File: src/rtl/alarm_beep_pkg.sv
// Shared definitions for the alarm beep timer: FSM state encoding and default widths.
package alarm_beep_pkg;

   localparam int DEF_CW  = 4;
   localparam int DEF_BW  = 3;
   localparam int STATE_W = 2;

   typedef enum logic [STATE_W-1:0] {
      IDLE = 2'd0,
      ON   = 2'd1,
      OFF  = 2'd2
   } state_e;

endpackage

File: src/rtl/alarm_beep_timer_down_counter.sv
// Loadable down counter with enable and zero flag; saturates at zero.
module beep_down_counter #(
   parameter int CW = alarm_beep_pkg::DEF_CW
) (
   input  logic          clk,
   input  logic          rst,
   input  logic          load,
   input  logic          en,
   input  logic [CW-1:0] load_val,
   output logic [CW-1:0] count,
   output logic          zero
);

   logic [CW-1:0] count_r;

   // Counter register: load wins over decrement, never wraps below zero
   always_ff @(posedge clk or posedge rst) begin
      if (rst) begin
         count_r <= {CW{1'b0}};
      end else if (load) begin
         count_r <= load_val;
      end else if (en && (count_r != {CW{1'b0}})) begin
         count_r <= count_r - CW'(1'b1);
      end else begin
         count_r <= count_r;
      end
   end

   assign count = count_r;
   assign zero  = (count_r == {CW{1'b0}});

endmodule

File: src/rtl/alarm_beep_timer.sv
// Alarm beep sequencer: bursts of ON/OFF phases timed by tick strobes.
// Optional freeze input enabled by defining ALARM_BEEP_PAUSE_EN.
module alarm_beep_timer #(
   parameter int CW = alarm_beep_pkg::DEF_CW,
   parameter int BW = alarm_beep_pkg::DEF_BW
) (
   input  logic          clk,
   input  logic          rst,
   input  logic          tick,
   input  logic          start,
   input  logic          stop,
   input  logic [CW-1:0] t_on,
   input  logic [CW-1:0] t_off,
   input  logic [BW-1:0] burst,
`ifdef ALARM_BEEP_PAUSE_EN
   input  logic          pause,
`endif
   output logic          beep,
   output logic          busy,
   output logic          done,
   output logic [CW-1:0] count
);

   import alarm_beep_pkg::*;

   state_e        state_r;
   state_e        state_s;
   logic [BW-1:0] burst_left_r;
   logic [BW-1:0] burst_left_s;
   logic          beep_r;
   logic          busy_r;
   logic          done_r;
   logic          done_s;
   logic          cnt_load_s;
   logic          cnt_en_s;
   logic [CW-1:0] cnt_load_val_s;
   logic          cnt_zero_s;
   logic          freeze_s;

`ifdef ALARM_BEEP_PAUSE_EN
   assign freeze_s = pause;
`else
   assign freeze_s = 1'b0;
`endif

   beep_down_counter #(.CW(CW)) u_phase_cnt (
      .clk      (clk),
      .rst      (rst),
      .load     (cnt_load_s),
      .en       (cnt_en_s),
      .load_val (cnt_load_val_s),
      .count    (count),
      .zero     (cnt_zero_s)
   );

   // Next-state, counter control and done pulse; stop overrides everything
   always_comb begin
      state_s        = state_r;
      burst_left_s   = burst_left_r;
      cnt_load_s     = 1'b0;
      cnt_en_s       = 1'b0;
      cnt_load_val_s = {CW{1'b0}};
      done_s         = 1'b0;
      if (stop) begin
         state_s      = IDLE;
         burst_left_s = {BW{1'b0}};
         cnt_load_s   = 1'b1;
      end else begin
         case (state_r)
            IDLE: begin
               if (start) begin
                  state_s        = ON;
                  cnt_load_s     = 1'b1;
                  cnt_load_val_s = t_on;
                  burst_left_s   = burst;
               end else begin
                  state_s = IDLE;
               end
            end
            ON: begin
               if (tick && !freeze_s) begin
                  if (!cnt_zero_s) begin
                     cnt_en_s = 1'b1;
                  end else if (burst_left_r != {BW{1'b0}}) begin
                     state_s        = OFF;
                     cnt_load_s     = 1'b1;
                     cnt_load_val_s = t_off;
                  end else begin
                     state_s    = IDLE;
                     cnt_load_s = 1'b1;
                     done_s     = 1'b1;
                  end
               end else begin
                  state_s = ON;
               end
            end
            OFF: begin
               if (tick && !freeze_s) begin
                  if (!cnt_zero_s) begin
                     cnt_en_s = 1'b1;
                  end else begin
                     state_s        = ON;
                     cnt_load_s     = 1'b1;
                     cnt_load_val_s = t_on;
                     burst_left_s   = burst_left_r - BW'(1'b1);
                  end
               end else begin
                  state_s = OFF;
               end
            end
            default: begin
               state_s      = IDLE;
               burst_left_s = {BW{1'b0}};
               cnt_load_s   = 1'b1;
            end
         endcase
      end
   end

   // State, burst tracking and registered outputs derived from the next state
   always_ff @(posedge clk or posedge rst) begin
      if (rst) begin
         state_r      <= IDLE;
         burst_left_r <= {BW{1'b0}};
         beep_r       <= 1'b0;
         busy_r       <= 1'b0;
         done_r       <= 1'b0;
      end else begin
         state_r      <= state_s;
         burst_left_r <= burst_left_s;
         beep_r       <= (state_s == ON);
         busy_r       <= (state_s != IDLE);
         done_r       <= done_s;
      end
   end

   assign beep = beep_r;
   assign busy = busy_r;
   assign done = done_r;

endmodule

File: config.mk
export PLATFORM = ihp-sg13g2
export DESIGN_NAME = alarm_beep_timer
export DESIGN_NICKNAME = d
export VERILOG_FILES = /design/src/rtl/alarm_beep_pkg.sv /design/src/rtl/alarm_beep_timer_down_counter.sv /design/src/rtl/alarm_beep_timer.sv
export SDC_FILE = /design/constraint.sdc
export NUM_CORES = 1
export LEC_CHECK = 0
export BUFFER_PORTS_ARGS = -buffer_cell sg13g2_buf_2
export CORE_AREA = 22 22 85 88
export CTS_CLUSTER_DIAMETER = 30
export DETAILED_ROUTE_END_ITERATION = 7
export DIE_AREA = 0 0 107 110
export GPL_TIMING_DRIVEN = 0
export PLACE_DENSITY = 0.65
export SYNTH_ARGS = -nofsm -noshare
export SYNTH_HDL_FRONTEND = slang
export SYNTH_HIERARCHICAL = 1
export SYNTH_SLANG_ARGS = --single-unit
File: constraint.sdc
create_clock -name clk -period 1.45 [get_ports clk]
set_clock_uncertainty 0.15 [all_clocks]
set_input_delay 0.29 -clock clk [delete_from_list [all_inputs] [get_ports clk]]
set_output_delay 0.29 -clock clk [all_outputs]
set_load 0.05 [all_outputs]
# Yosys cells after proc, flatten, opt, wreduce, memory -nomap -nowiden

Index checks and enable logic that the tools add are counted.

$add $sub $neg: 2
Reduce and logical (&&, ||, !) cells: 9
Multiplexer cells: 37
Eq/ne operators: 7

Operators with widths:

| kind                                                | number |
|---|---|
| two-way mux 4 bit                                   | 9 |
| two-way mux 1 bit                                   | 14 |
| two-way mux 2 bit                                   | 6 |
| two-way mux 3 bit                                   | 4 |
| case mux 4 bit (3 select lines)                     | 1 |
| inequality test 3 bit, second input constant        | 3 |
| case mux 3 bit (3 select lines)                     | 1 |
| case mux 2 bit (3 select lines)                     | 1 |
| equality test 2 x 1 -> 1 bit, second input constant | 2 |
| zero test 4 bit                                     | 1 |
| AND reduction 4 bit                                 | 1 |
| nonzero test 2 bit                                  | 2 |
| nonzero test 4 bit                                  | 1 |
| subtractor 4 x 1 -> 4 bit, second input constant    | 1 |
| nonzero test 3 bit                                  | 1 |
| subtractor 3 x 1 -> 3 bit, second input constant    | 1 |
| equality test 2 bit, second input constant          | 1 |
| zero test 2 bit                                     | 1 |
| inequality test 2 bit, second input constant        | 1 |
| case mux 1 bit (2 select lines)                     | 1 |
| OR reduction 2 bit                                  | 1 |
| logical AND 1 bit                                   | 1 |

Word-level logic and storage cells: 61
Bits of input ports: 16
Output and inout bits: 7
Bits in registers: 12

# Depth between registers and ports, before layout

Gate-level depths: netlist of run 1.

Depth after elaboration: 8
Depth in mapped cells: 8
Gate-level depth less buffers: 8

# Hierarchy

Netlist of run 1, hierarchy kept.

Modules (own cells, without submodules):

| module            | area an instance (um^2) | instances | cells each |
|---|---|---|---|
| alarm_beep_timer  | 970.5                   | 1         | 71 |
| beep_down_counter | 415.5                   | 1         | 27 |

# Worst setup path after synthesis of run 1

No wires, ideal clock.

Path kind: reg-to-reg
Start point: register u_phase_cnt.count_r[1] (netlist: u_phase_cnt/count[1])
End point: register u_phase_cnt.count_r[1] (netlist: u_phase_cnt/count[1])
Arrival: 1.232 ns
Path slack: -0.060 ns
Cell stages (with the launch flop): 7
Required time: 1.172 ns
Cells stage by stage: dfrbpq_1 -> or4_1 -> inv_1 -> nor4_1 -> nor2b_1 -> nand3b_1 -> a22oi_1

Cells in the longest elaborated chain, start to end: 7
Elaborated cells on any way between the ends: 21
Those cells by class: 1 x add/sub; 16 x mux; 4 x reduce/logical

Ends and longest elaborated chain:

| what                                | line                                           | RTL |
|---|---|---|
| start: declaration                  | alarm_beep_timer_down_counter.sv:14            | `logic [CW-1:0] count_r;` |
| start signal: assignment            | alarm_beep_timer_down_counter.sv:19            | `count_r <= {CW{1'b0}};` |
| start signal: assignment            | alarm_beep_timer_down_counter.sv:21            | `count_r <= load_val;` |
| start signal: assignment            | alarm_beep_timer_down_counter.sv:23            | `count_r <= count_r - CW'(1'b1);` |
| zero test 4 bit                     | alarm_beep_timer_down_counter.sv:30            | `assign zero = (count_r == {CW{1'b0}});` |
| named net cnt_zero_s                | alarm_beep_timer.sv:37                         | `logic cnt_zero_s;` |
| two-way mux 1 bit                   | alarm_beep_timer.sv:82, alarm_beep_timer.sv:99 |  |
| two-way mux 1 bit                   | alarm_beep_timer.sv:81                         | `if (tick && !freeze_s) begin` |
| two-way mux 1 bit                   | -                                              |  |
| two-way mux 1 bit                   | alarm_beep_timer.sv:64                         | `if (stop) begin` |
| named net cnt_en_s                  | alarm_beep_timer.sv:35                         | `logic cnt_en_s;` |
| logical AND 1 bit                   | alarm_beep_timer_down_counter.sv:22            | `end else if (en && (count_r != {CW{1'b0}})) begin` |
| nonzero test 2 bit (no source line) | -                                              |  |

The timed path passes the listed nets, and every way through them passes these cells. The select of a mux whose other input is x is not followed.
A chain may end at the register's enable or synchronous reset.

# Worst setup path after layout of run 1

Start point: register u_phase_cnt.count_r[0] (netlist: u_phase_cnt/count[0])
End point: register burst_left_r[0]

Cells in the longest elaborated chain, start to end: 3

Ends and longest elaborated chain:

| what                                   | line                                | RTL |
|---|---|---|
| zero test 4 bit                        | alarm_beep_timer_down_counter.sv:30 |  |
| named net cnt_zero_s                   | alarm_beep_timer.sv:37              |  |
| inequality test 3 bit (no source line) | -                                   |  |
| AND reduction 4 bit (no source line)   | -                                   |  |
| end signal: assignment                 | alarm_beep_timer.sv:124             | `burst_left_r <= {BW{1'b0}};` |
| end signal: assignment                 | alarm_beep_timer.sv:130             | `burst_left_r <= burst_left_s;` |
| end: declaration                       | alarm_beep_timer.sv:28              | `logic [BW-1:0] burst_left_r;` |

The timed path passes the listed nets, and every way through them passes these cells.

==> results of run 1 <==
registers in the layout, indices dropped and copies added (netlist names):
signal	flops
burst_left_r	3
u_phase_cnt/count	4
busy	1
done	1
state_r	2
cell type report:
class	instances	area (um^2)	area share, %
multi-input cells	72	740.3	42.41
inverters	13	78.02	4.470
repair buffers	32	292.1	16.74
clock inverters	1	5.443	0.3119
clock buffers	3	27.22	1.559
plain buffers	2	52.62	3.015
flip-flops and latches	11	549.8	31.50
logic make-up (layout without fill, tap and decap cells):
family | after synthesis | count (layout) | share of synthesized area, %
AO/OA/AOI/OAI | 23 | 23 | 16.61
XOR/XNOR | 1 | 1 | 1.047
buffers and inverters | 15 | 51 | 9.033
AND/OR/NAND/NOR | 48 | 48 | 34.43
flip-flops | 11 | 11 | 38.88
how the worst min path moves through the flow:
stage,startpoint,to,slack [ns],cells after the start
4_1_cts,u_phase_cnt/count[3],u_phase_cnt/count[3],0.19,2
3_3_place_gp,u_phase_cnt/count[3],u_phase_cnt/count[3],0.16,2
3_5_place_dp,u_phase_cnt/count[3],u_phase_cnt/count[3],0.17,2
2_1_floorplan,burst_left_r[2],burst_left_r[2],0.16,2
6_report,u_phase_cnt/count[3],u_phase_cnt/count[3],0.18,2
5_1_grt,tick,done,0.20,3
synthesized netlist by cell type, drive strengths merged:
| cell | instances | area (um^2) |
|---|---|---|
| a22oi | 7 | 75.94 |
| nor2 | 4 | 29.03 |
| a21oi | 7 | 68.95 |
| a21o | 1 | 12.70 |
| nor3 | 4 | 36.29 |
| buf | 2 | 52.62 |
| nor2b | 6 | 58.06 |
| xnor2 | 1 | 14.52 |
| or4 | 2 | 29.03 |
| or2 | 1 | 9.072 |
| nor4 | 3 | 43.55 |
| dfrbpq | 11 | 538.9 |
| nand2 | 7 | 54.43 |
| nand3b | 1 | 12.70 |
| or3 | 1 | 12.70 |
| nand3 | 6 | 54.43 |
| nand2b | 11 | 116.1 |
| o21ai | 8 | 72.58 |
| inv | 13 | 72.58 |
| nand4 | 2 | 21.77 |
critical path: stages, from the launching register on:
cell	delay, ns
dfrbpq_2	0.22
or4_1	0.24
inv_4	0.06
nand2_2	0.08
buf_1	0.09
a22oi_1	0.14
buf_2	0.13
nand2b_1	0.08
a21oi_1	0.06
per-stage QoR:
| stage | hold WS, ns | area [um^2] | total power, W | utilization, % |
|---|---|---|---|---|
| 2_1_floorplan | 0.1553 | 1395 | 0.0005694 | - |
| 3_3_place_gp | 0.1628 | 1595 | 0.0006161 | 39.47 |
| 3_5_place_dp | 0.1690 | 1617 | 0.0006214 | 40.01 |
| 4_1_cts | 0.1850 | 1667 | 0.0007261 | 41.27 |
| 5_1_grt | 0.2037 | 1745 | 0.0007711 | 43.20 |
| 6_report | 0.1791 | 1745 | 0.0007416 | 43.20 |
per-layer routing:
layer	wire length (um)	up-vias	track usage, %	share of wire (%)
Metal1	-	419	-	-
Metal2	1669	369	9.926	55
Metal3	1199	28	5.000	40
Metal4	161	0	0	5.3
Metal5	0	-	0	0
placed cells by master, fill, tap and decap left out, drive strengths merged, types with 6 or more instances in the layout:
cell     n
buf     37
dfrbpq  11
a21oi    7
inv     14
nand2    7
nand3    6
nand2b  11
nor2b    6
a22oi    7
o21ai    8
repair_timing:
item,CTS,global route
gates resized for setup,2,8
setup endpoints to repair,4,6
endpoints found under the hold margin,0,0
hold buffers,0,0
setup buffers,2,5
pin swaps,3,5
power by group:
part | internal, W | switching (W) | total (W)
Sequential | 0.000440 | 0.0000178 | 0.000458
Combinational | 0.0000762 | 0.000104 | 0.000180
Clock | 0.0000433 | 0.0000599 | 0.000103
==> Implementation_results.wiki, run 1 <==
{| class="wikitable"
! Metric !! Value
|-
| Clk slew on worst S/H paths || 0.06 ns
|-
| Warning count from the yosys run || 4
|-
| Vias per cell || 6.090
|-
| Overall die area || between 0.01 and 0.015 mm^2
|-
| Minimum setup slack among reg-to-reg paths || 0.08 ns
|-
| Number of placed instances with taps included || 123
|-
| Count of non-filler cells in the finished layout || 134
|-
| Global-route wire length before repair || around 4.6 mm
|-
| Pins over their fanout limit || 0
|-
| Mean instance size in the synthesized netlist || 14.14 um^2
|-
| I/O pin count || 23
|-
| Filler cells || 249
|-
| Number of buffers inserted by port buffering || 22
|-
| Worst R2R End || burst_left_r[0]
|-
| Number of global-route vias before repair || 772
|-
| Fin. max-slew vios || 0
|-
| Total Neg Setup Slack || 0 ns
|-
| Core box area || about 0.0040 mm^2
|-
| Type of destination of the critical path || flop
|-
| Hold Vio Cnt, Final || 0
|-
| End point of the critical path || burst_left_r[0]
|-
| Number of maximum-capacitance violations || 0
|-
| Pre-CTS setup slack || -0.1074 ns
|-
| Sequential share of the synthesized area || 38.88%
|-
| DR WL/cell || between 20 and 25 um
|-
| Total leakage power || 153.7 nW
|-
| Maximum vdd ir drop || 1.624 mV
|-
| Maximum fanout along the worst path || 5
|-
| Number of antenna violations at the first check in global routing || 0
|-
| Final period utilization || a little over nine tenths
|-
| Detail Route Antenna Nets || 0
|-
| Clock buffer depth || 2
|-
| PnR worst setup slack || ~0.08 ns
|-
| Maximum frequency from static timing analysis || 0.7304 GHz
|-
| Number of cell instances on the worst register-to-register path || 8
|-
| Worst slew margin || 91.56%
|-
| Number of H-tree levels || 1
|-
| Measured slew at the worst slew-check pin || about 0.21 ns
|-
| TritonCTS clock tree || done
|-
| Post-route DRC violation count || 0
|-
| Req. time, crit path || ~1.4 ns
|-
| CTS root buffer || buf_2
|-
| Routed WL || just over 3 mm
|-
| Worst hold path class || reg -> reg
|-
| Final setup violation count || 0
|-
| Die Span Y || roughly 110 um
|-
| Count of clock tree sinks || 11
|-
| Largest net degree at the start of global routing || 9
|-
| Path type of the worst setup path || reg -> reg
|-
| Total half-perimeter wirelength after legalization and detailed placement || 2.455 mm
|-
| Post-synth design cell area || 0.001386 mm^2
|-
| RSZ-0062 raised after global routing || true
|-
| Number of nets in the layout || roughly 150
|-
| DRT iter0 DRCs || 84
|-
| Clock buffer count from CTS || 3
|-
| Startpoint of the worst setup timing path || u_phase_cnt/count[0]
|-
| Well-Tap Cells || 0
|-
| Number of placement rows || 17
|-
| Aggregate global-route resource usage || 3.594%
|-
| Pwr per Cell Area || 424.9 mW/mm^2
|-
| Synthesized netlist net count || 114
|-
| Synthesis-to-layout area growth || 25.92%
|-
| Post-Syn Instances || 98
|-
| Flip-flop and latch count after synthesis || 11
|-
| Starting density of the core || about 34%
|-
| Status || finished clean
|-
| Kind of launch point of the worst setup path || flop
|-
| Worst EP arrival || 1.27 ns
|-
| Worst skew pair latency || 0.16 ns
|-
| Total gr overflow || 0
|-
| Library cells used by synthesis || 27
|-
| Width of the chip || approximately 110 um
|-
| Final critical-path required period || 1.369 ns
|-
| Number of antenna repair diodes || 0
|-
| FF-to-FF Start || u_phase_cnt/count[0]
|-
| Gp weighted congestion || between 0.4 and 0.5
|-
| Detailed-route via count || 816
|-
| Fraction of layout cells with a size suffix above 1 || 35.07%
|-
| DRT Pass-1 Iters || 4
|}
Power figures use the tool's default switching activity.
==> run 2: changes to the inputs <==
--- a/config.mk
+++ b/config.mk
@@ -6,12 +6,12 @@
 export NUM_CORES = 1
 export LEC_CHECK = 0
 export BUFFER_PORTS_ARGS = -buffer_cell sg13g2_buf_2
-export CORE_AREA = 22 22 85 88
+export CORE_MARGIN = 22
+export CORE_UTILIZATION = 30
 export CTS_CLUSTER_DIAMETER = 30
 export DETAILED_ROUTE_END_ITERATION = 7
-export DIE_AREA = 0 0 107 110
 export GPL_TIMING_DRIVEN = 0
-export PLACE_DENSITY = 0.65
+export PLACE_DENSITY = 0.57
 export SYNTH_ARGS = -nofsm -noshare
 export SYNTH_HDL_FRONTEND = slang
 export SYNTH_HIERARCHICAL = 1
==> run 2 against run 1 <==
Net effect: final area is 4.0% higher; wire length is 1.6% higher; flip-flop and latch count stayed put; die area is 6.5% higher; critical endpoint is now u_phase_cnt/count[0].
==> Implementation_results.wiki, run 2 (synthesis results as in run 1) <==
{| class="wikitable"
! Metric !! Value
|-
| Clock buffer depth || 2 (unchanged)
|-
| Aggregate global-route resource usage || 3.439% (was 3.594%)
|-
| Total gr overflow || 0 (unchanged)
|-
| Final critical-path required period || 1.394 ns (was 1.369 ns)
|-
| Starting density of the core || 31.87% (was 34.31%)
|-
| Filler cells || 293 (was 249)
|-
| Measured slew at the worst slew-check pin || 0.2200 ns (was 0.2117 ns)
|-
| Clock buffer count from CTS || 3 (unchanged)
|-
| Crit path max-delay family || simple AND/OR/NAND/NOR gates (unchanged)
|-
| Startpoint of the worst setup timing path || u_phase_cnt/count[3] (was u_phase_cnt/count[0])
|-
| WP depth || 8 (unchanged)
|-
| Share of power burned in registers || 61.0% (was 61.7%)
|-
| Status || finished clean (unchanged)
|-
| Minimum setup slack among reg-to-reg paths || 0.06 ns (was 0.08 ns)
|-
| Routed WL || 3.078 mm (was 3.030 mm)
|-
| Critical Path, Cell by Cell || or4_1 > inv_4 > nand2_2 > nor4_2 > a22oi_1 > inv_1 > nand2_2 > o21ai_1 (was or4_1 > inv_4 > nand2_2 > buf_1 > a22oi_1 > buf_2 > nand2b_1 > a21oi_1)
|-
| TritonCTS clock tree || done (unchanged)
|-
| DR WL/cell || 21.83 um (was 22.61 um)
|-
| Global-route wire length before repair || 4.766 mm (was 4.644 mm)
|-
| Final period utilization || 96.17% (was 94.42%)
|-
| Net Switching || 0.0001829 W (was 0.0001819 W)
|-
| Pins over their fanout limit || 0 (unchanged)
|-
| Worst hold path class || reg -> reg (unchanged)
|-
| Number of nets in the layout || 158 (was 151)
|-
| Number of H-tree levels || 1 (unchanged)
|-
| Maximum frequency from static timing analysis || 0.7172 GHz (was 0.7304 GHz)
|-
| Number of flip-flops in the largest register || 4 (unchanged)
|-
| Pwr per Cell Area || 414.7 mW/mm^2 (was 424.9 mW/mm^2)
|-
| Most common library cell in the layout ignoring fill and taps || buf_2 (unchanged)
|-
| Path type of the worst setup path || reg -> reg (unchanged)
|-
| Type of destination of the critical path || flop (unchanged)
|-
| Core box area || 0.004349 mm^2 (was 0.004041 mm^2)
|-
| Total non-filler cell area in the finished layout || 0.001814 mm^2 (was 0.001745 mm^2)
|-
| Most frequent cells in the layout || buf_2, buf_1, inv_1 (was buf_2, inv_1, buf_1, nand2b_1, o21ai_1)
|-
| Fraction of layout cells with a size suffix above 1 || 34.75% (was 35.07%)
|-
| Number of placement rows || 17 (unchanged)
|-
| Req. time, crit path || 1.33 ns (was 1.35 ns)
|-
| Worst path buffer plus inverter count || 2 (was 3)
|-
| Largest net degree at the start of global routing || 9 (unchanged)
|-
| Number of maximum-capacitance violations || 0 (unchanged)
|-
| Number of antenna repair diodes || 0 (unchanged)
|-
| Synthesis-to-layout area growth || 30.89% (was 25.92%)
|-
| Library cell appearing most often on the critical path || nand2_2
|-
| Maximum fanout along the worst path || 5 (unchanged)
|-
| Hold Vio Cnt, Final || 0 (unchanged)
|-
| Worst EP arrival || 1.27 ns (about the same)
|-
| Clock group share of total power || 13.1% (was 13.9%)
|-
| Overall die area || 0.01254 mm^2 (was 0.01177 mm^2)
|-
| Worst R2R End || u_phase_cnt/count[0] (was burst_left_r[0])
|-
| Detailed-route via count || 796 (was 816)
|-
| Cell with the largest stage delay on the worst path || or4_1 (unchanged)
|-
| Final total power || 0.0007524 W (was 0.0007416 W)
|-
| Vias per cell || 5.645 (was 6.090)
|-
| Longest individual stage delay on the worst path || 0.27 ns (was 0.24 ns)
|-
| Final setup violation count || 0 (unchanged)
|-
| Width of the chip || 112.0 um (was 107 um)
|-
| Post-route DRC violation count || 0 (unchanged)
|-
| Kind of launch point of the worst setup path || flop (unchanged)
|-
| CTS root buffer || buf_2 (unchanged)
|-
| I/O pin count || 23 (unchanged)
|-
| End point of the critical path || u_phase_cnt/count[0] (was burst_left_r[0])
|-
| Maximum vdd ir drop || 1.307 mV (was 1.624 mV)
|-
| DRT Pass-1 Iters || 4 (unchanged)
|-
| RSZ-0062 raised after global routing || true (unchanged)
|-
| Die Span Y || 112.0 um (was 110 um)
|-
| Fin. max-slew vios || 0 (unchanged)
|-
| Number of antenna violations at the first check in global routing || 0 (unchanged)
|-
| Number of buffers inserted by port buffering || 22 (unchanged)
|-
| DP Area || 0.001617 mm^2 (unchanged)
|-
| Combinational cell fraction of total power || 25.8% (was 24.3%)
|-
| Clk slew on worst S/H paths || 0.06 ns (about the same)
|-
| Internal power contribution || 0.0005693 W (was 0.0005596 W)
|-
| Count of clock tree sinks || 11 (unchanged)
|-
| Gp weighted congestion || 0.5331 (was 0.4753)
|-
| Detail Route Antenna Nets || 0 (unchanged)
|-
| Net switching fraction of the power || 24.31% (was 24.53%)
|-
| Worst skew pair latency || 0.16 ns (about the same)
|-
| Number of cell instances on the worst register-to-register path || 8 (unchanged)
|-
| Number of global-route vias before repair || 811 (was 772)
|-
| Well-Tap Cells || 0 (unchanged)
|-
| Total half-perimeter wirelength after legalization and detailed placement || 2.371 mm (was 2.455 mm)
|-
| Worst slew margin || 91.22% (was 91.56%)
|-
| FF-to-FF Start || u_phase_cnt/count[3] (was u_phase_cnt/count[0])
|-
| Total leakage power || 164.7 nW (was 153.7 nW)
|-
| DRT iter0 DRCs || 55 (was 84)
|}
## run 2: worst min path at each step
| stage | end | depth (start not counted) | slack [ns] | startpoint |
|---|---|---|---|---|
| floorplan | burst_left_r[2] | 2 | 0.16 | burst_left_r[2] |
| global placement | u_phase_cnt/count[3] | 2 | 0.16 | u_phase_cnt/count[3] |
| detailed placement | u_phase_cnt/count[3] | 2 | 0.16 | u_phase_cnt/count[3] |
| CTS | u_phase_cnt/count[3] | 2 | 0.18 | u_phase_cnt/count[3] |
| global route | state_r[1] | 3 | 0.22 | tick |
| finish | burst_left_r[2] | 2 | 0.21 | burst_left_r[2] |
## run 2: final cells by class
type	instances	area [um^2]	share of cell area (%)
repair buffers	39	353.8	19.50
plain buffers	2	52.62	2.900
clock buffers	3	27.22	1.500
multi-input cells	72	747.5	41.20
flip-flops and latches	11	549.8	30.30
clock inverters	1	5.443	0.3000
inverters	13	78.02	4.300
## run 2: repair_timing
action,4_1_cts,5_1_grt
resized for setup,4,9
setup buffers,0,14
endpoints found under the hold margin,0,0
setup endpoints to repair,4,6
hold buffers,0,0
pin swaps,3,13
## run 2: metal layers
layer | track usage (%) | share of wire [%] | wire, um | up-vias
Metal5 | 0 | 0 | 0 | -
Metal4 | 0 | 0.81 | 25 | 0
Metal3 | 6.194 | 49 | 1503 | 11
Metal2 | 7.728 | 50 | 1550 | 351
Metal1 | - | - | - | 434
## run 2: tightest hold or removal path, cell delays in order (launching register included)
cell	delay, ns
dfrbpq_1	0.22
nand2b_1	0.06
o21ai_1	0.05
## run 2: power groups by stage
stage          combinational (W)  clock (W)  sequential [W]
6_report                0.000194  0.0000989        0.000459
2_1_floorplan          0.0000819          0        0.000488
3_5_place_dp            0.000156          0        0.000465
3_3_place_gp            0.000153          0        0.000464
5_1_grt                 0.000210   0.000114        0.000462
4_1_cts                 0.000160   0.000102        0.000459
## run 2: through the flow
step | util (%) | instances | setup TNS (ns) | setup WS [ns] | hold slack, ns
3_5_place_dp | 37.17 | 123 | -0.2818 | -0.08724 | 0.1643
6_report | 41.72 | 141 | 0 | 0.05559 | 0.2122
4_1_cts | 38.34 | 127 | 0 | 0.003578 | 0.1804
5_1_grt | 41.72 | 141 | -0.07918 | -0.04046 | 0.2184
2_1_floorplan | - | 98 | 0 | 0.03432 | 0.1553
3_3_place_gp | 36.67 | 120 | -0.1794 | -0.05154 | 0.1594
==> run 3: changes to the inputs <==
--- a/config.mk
+++ b/config.mk
@@ -6,12 +6,14 @@
 export NUM_CORES = 1
 export LEC_CHECK = 0
 export BUFFER_PORTS_ARGS = -buffer_cell sg13g2_buf_2
+export CELL_PAD_IN_SITES_DETAIL_PLACEMENT = 0
+export CELL_PAD_IN_SITES_GLOBAL_PLACEMENT = 1
 export CORE_MARGIN = 22
 export CORE_UTILIZATION = 30
 export CTS_CLUSTER_DIAMETER = 30
 export DETAILED_ROUTE_END_ITERATION = 7
 export GPL_TIMING_DRIVEN = 0
-export PLACE_DENSITY = 0.57
+export PLACE_DENSITY = 0.7
 export SYNTH_ARGS = -nofsm -noshare
 export SYNTH_HDL_FRONTEND = slang
 export SYNTH_HIERARCHICAL = 1
==> run 3 against run 2 <==
Net effect: combinational power rose by 3%; cell count rose by 0.71%; die area did not move; first-iteration DRC count rose by 31%; maximum frequency fell by 1.6%; wire length rose by 4.1%; count of clock-buffer cells in the layout did not move; register-to-register slack got worse by 0.02 ns; worst hold slack got worse by 0.0023 ns; critical path type unchanged; critical endpoint is now u_phase_cnt/count[2]; highest routed layer unchanged.
==> Implementation_results.wiki, run 3 (synthesis results as in run 1) <==
{| class="wikitable"
! Metric !! Value
|-
| Status || finished clean (unchanged)
|-
| Count of non-filler cells in the finished layout || 142 (was 141)
|-
| Maximum vdd ir drop || 2.217 mV (was 1.307 mV)
|-
| Synthesis-to-layout area growth || 30.24% (was 30.89%)
|-
| Filler cells || 289 (was 293)
|-
| Net Switching || 0.0001867 W (was 0.0001829 W)
|-
| Share of power burned in registers || 60.4% (was 61.0%)
|-
| Final-layout worst hold slack || 0.2099 ns (was 0.2122 ns)
|-
| Routed WL || 3.205 mm (was 3.078 mm)
|-
| Req. time, crit path || 1.34 ns (was 1.33 ns)
|-
| Critical Path, Cell by Cell || or4_1 > inv_4 > nand2_2 > buf_1 > nand2_1 > a21o_1 > buf_8 > nor2b_1 > o21ai_1 > nand3_1 (was or4_1 > inv_4 > nand2_2 > nor4_2 > a22oi_1 > inv_1 > nand2_2 > o21ai_1)
|-
| Clock buffer count from CTS || 3 (unchanged)
|-
| RSZ-0062 raised after global routing || true (unchanged)
|-
| DP Area || 0.001617 mm^2 (unchanged)
|-
| Number of nets in the layout || 159 (was 158)
|-
| Count of clock tree sinks || 11 (unchanged)
|-
| Fin. max-slew vios || 0 (unchanged)
|-
| TritonCTS clock tree || done (unchanged)
|-
| Fraction of the core area covered by cells at the end of the flow || 41.51% (was 41.72%)
|-
| Starting density of the core || 31.87% (unchanged)
|-
| CTS root buffer || buf_2 (unchanged)
|-
| Launch point of the worst hold path || state_r[0] (was burst_left_r[2])
|-
| DR WL/cell || 22.57 um (was 21.83 um)
|-
| Number of placed instances with taps included || 123 (unchanged)
|-
| Number of antenna violations at the first check in global routing || 0 (unchanged)
|-
| Longest individual stage delay on the worst path || 0.27 ns (about the same)
|-
| Number of placement rows || 17 (unchanged)
|-
| Post-route DRC violation count || 0 (unchanged)
|-
| Most common library cell in the layout ignoring fill and taps || buf_2 (unchanged)
|-
| Worst min-delay path endpoint || done (was burst_left_r[2])
|-
| Gp weighted congestion || 0.5295 (was 0.5331)
|-
| Global-route wire length before repair || 4.636 mm (was 4.766 mm)
|-
| I/O pin count || 23 (unchanged)
|-
| Core box area || 0.004349 mm^2 (unchanged)
|-
| Final critical-path required period || 1.417 ns (was 1.394 ns)
|-
| Width of the chip || 112.0 um (unchanged)
|-
| Measured slew at the worst slew-check pin || 0.2136 ns (was 0.2200 ns)
|-
| Detailed-route via count || 831 (was 796)
|-
| Total leakage power || 166.0 nW (was 164.7 nW)
|-
| Overall die area || 0.01254 mm^2 (unchanged)
|-
| Pwr per Cell Area || 418.8 mW/mm^2 (was 414.7 mW/mm^2)
|-
| Detail Route Antenna Nets || 0 (unchanged)
|-
| Final setup violation count || 0 (unchanged)
|-
| DRT Pass-1 Iters || 4 (unchanged)
|-
| Maximum fanout along the worst path || 8 (was 5)
|-
| Well-Tap Cells || 0 (unchanged)
|-
| Total gr overflow || 0 (unchanged)
|-
| Metal2 wire length || 1.697 mm (was 1.550 mm)
|-
| Worst skew pair latency || 0.16 ns (about the same)
|-
| Number of antenna repair diodes || 0 (unchanged)
|-
| CTS hold repair buffers || 0 (unchanged)
|-
| Internal power contribution || 0.0005693 W (about the same)
|-
| Hold Vio Cnt, Final || 0 (unchanged)
|-
| Net switching fraction of the power || 24.69% (was 24.31%)
|-
| Final period utilization || 97.72% (was 96.17%)
|-
| Number of maximum-capacitance violations || 0 (unchanged)
|-
| Aggregate global-route resource usage || 3.356% (was 3.439%)
|-
| Number of cell instances on the worst register-to-register path || 10 (was 8)
|-
| Total non-filler cell area in the finished layout || 0.001805 mm^2 (was 0.001814 mm^2)
|-
| Minimum setup slack among reg-to-reg paths || 0.03 ns (was 0.06 ns)
|-
| Routed wire length on Metal3 || 1.470 mm (was 1.503 mm)
|-
| DRT iter0 DRCs || 72 (was 55)
|-
| FF-to-FF Start || u_phase_cnt/count[3] (unchanged)
|-
| Combinational cell fraction of total power || 26.3% (was 25.8%)
|-
| Largest net degree at the start of global routing || 9 (unchanged)
|-
| Worst slew margin || 91.48% (was 91.22%)
|-
| Number of flip-flops in the largest register || 4 (unchanged)
|-
| Die Span Y || 112.0 um (unchanged)
|-
| Path type of the worst setup path || reg -> reg (unchanged)
|-
| Most frequent cells in the layout || buf_2, buf_1, inv_1 (unchanged)
|-
| Total half-perimeter wirelength after legalization and detailed placement || 2.442 mm (was 2.371 mm)
|-
| Number of global-route vias before repair || 817 (was 811)
|-
| Clock group share of total power || 13.3% (was 13.1%)
|-
| Pins over their fanout limit || 0 (unchanged)
|-
| Number of H-tree levels || 1 (unchanged)
|-
| Worst hold path class || reg -> reg (unchanged)
|-
| Vias per cell || 5.852 (was 5.645)
|-
| Maximum frequency from static timing analysis || 0.7058 GHz (was 0.7172 GHz)
|-
| Kind of launch point of the worst setup path || flop (unchanged)
|-
| Clock buffer depth || 2 (unchanged)
|-
| Fraction of layout cells with a size suffix above 1 || 33.80% (was 34.75%)
|-
| Depth of the worst hold-timing path || 2 (unchanged)
|-
| Worst EP arrival || 1.31 ns (was 1.27 ns)
|-
| Number of buffers inserted by port buffering || 22 (unchanged)
|-
| Clk slew on worst S/H paths || 0.06 ns (about the same)
|-
| Metal4 layer wire length in the routed design || 37 um (was 25 um)
|-
| Type of destination of the critical path || flop (unchanged)
|-
| Worst R2R End || u_phase_cnt/count[2] (was u_phase_cnt/count[0])
|-
| Cell with the largest stage delay on the worst path || or4_1 (unchanged)
|}
[run 3: worst max-delay path by stage]
stage	start	slack [ns]	depth (start not counted)	end
6_report	u_phase_cnt/count[3]	0.03	10	u_phase_cnt/count[2]
5_1_grt	u_phase_cnt/count[2]	-0.03	10	u_phase_cnt/count[2]
3_5_place_dp	state_r[1]	-0.1	8	u_phase_cnt/count[1]
4_1_cts	state_r[1]	0.008	8	u_phase_cnt/count[1]
2_1_floorplan	u_phase_cnt/count[1]	0.03	8	u_phase_cnt/count[1]
3_3_place_gp	u_phase_cnt/count[1]	-0.06	8	u_phase_cnt/count[1]
[run 3: worst max-delay path, delay by kind of cell (launching register included)]
family	cells	cell delay [ns]
AO/OA/AOI/OAI	2	0.18
buffers and inverters	3	0.24
flip-flops	1	0.20
AND/OR/NAND/NOR	5	0.52
[run 3: what timing repair did]
action | CTS | global route
endpoints found under the setup margin | 4 | 7
setup buffers | 3 | 12
pin swaps | 2 | 6
gates resized for setup | 4 | 6
[run 3: metal layers]
metal   GRT usage [%]  vias up  part of all wire [%]
Metal1              -      436                     -
Metal2          7.921      381                    53
Metal3          5.760       14                    46
Metal4              0        0                   1.2
Metal5              0        -                     0
[run 3: power by group through the flow]
stage	clock network [W]	registers (W)	logic [W]
floorplan	0	0.000488	0.0000819
global placement	0	0.000464	0.000154
detailed placement	0	0.000465	0.000156
CTS	0.000104	0.000458	0.000164
global route	0.000113	0.000459	0.000212
finish	0.000101	0.000457	0.000199
[run 3: cell type report]
cell class	count	area, um^2	share of cell area (%)
clock buffer	3	27.22	1.508
clock inverter	1	5.443	0.3015
timing repair buffer	40	352.0	19.50
inverter	13	78.02	4.322
multi-input combinational	72	740.3	41.00
sequential	11	549.8	30.45
buffer	2	52.62	2.915
[run 3: stage by stage]
stage | setup WS [ns] | total power [W] | setup TNS [ns]
global route | -0.03262 | 0.0007844 | -0.04964
finish | 0.03313 | 0.0007561 | 0
floorplan | 0.03432 | 0.0005694 | 0
global placement | -0.05764 | 0.0006182 | -0.2068
CTS | 0.007597 | 0.0007264 | 0
detailed placement | -0.09974 | 0.0006214 | -0.3149
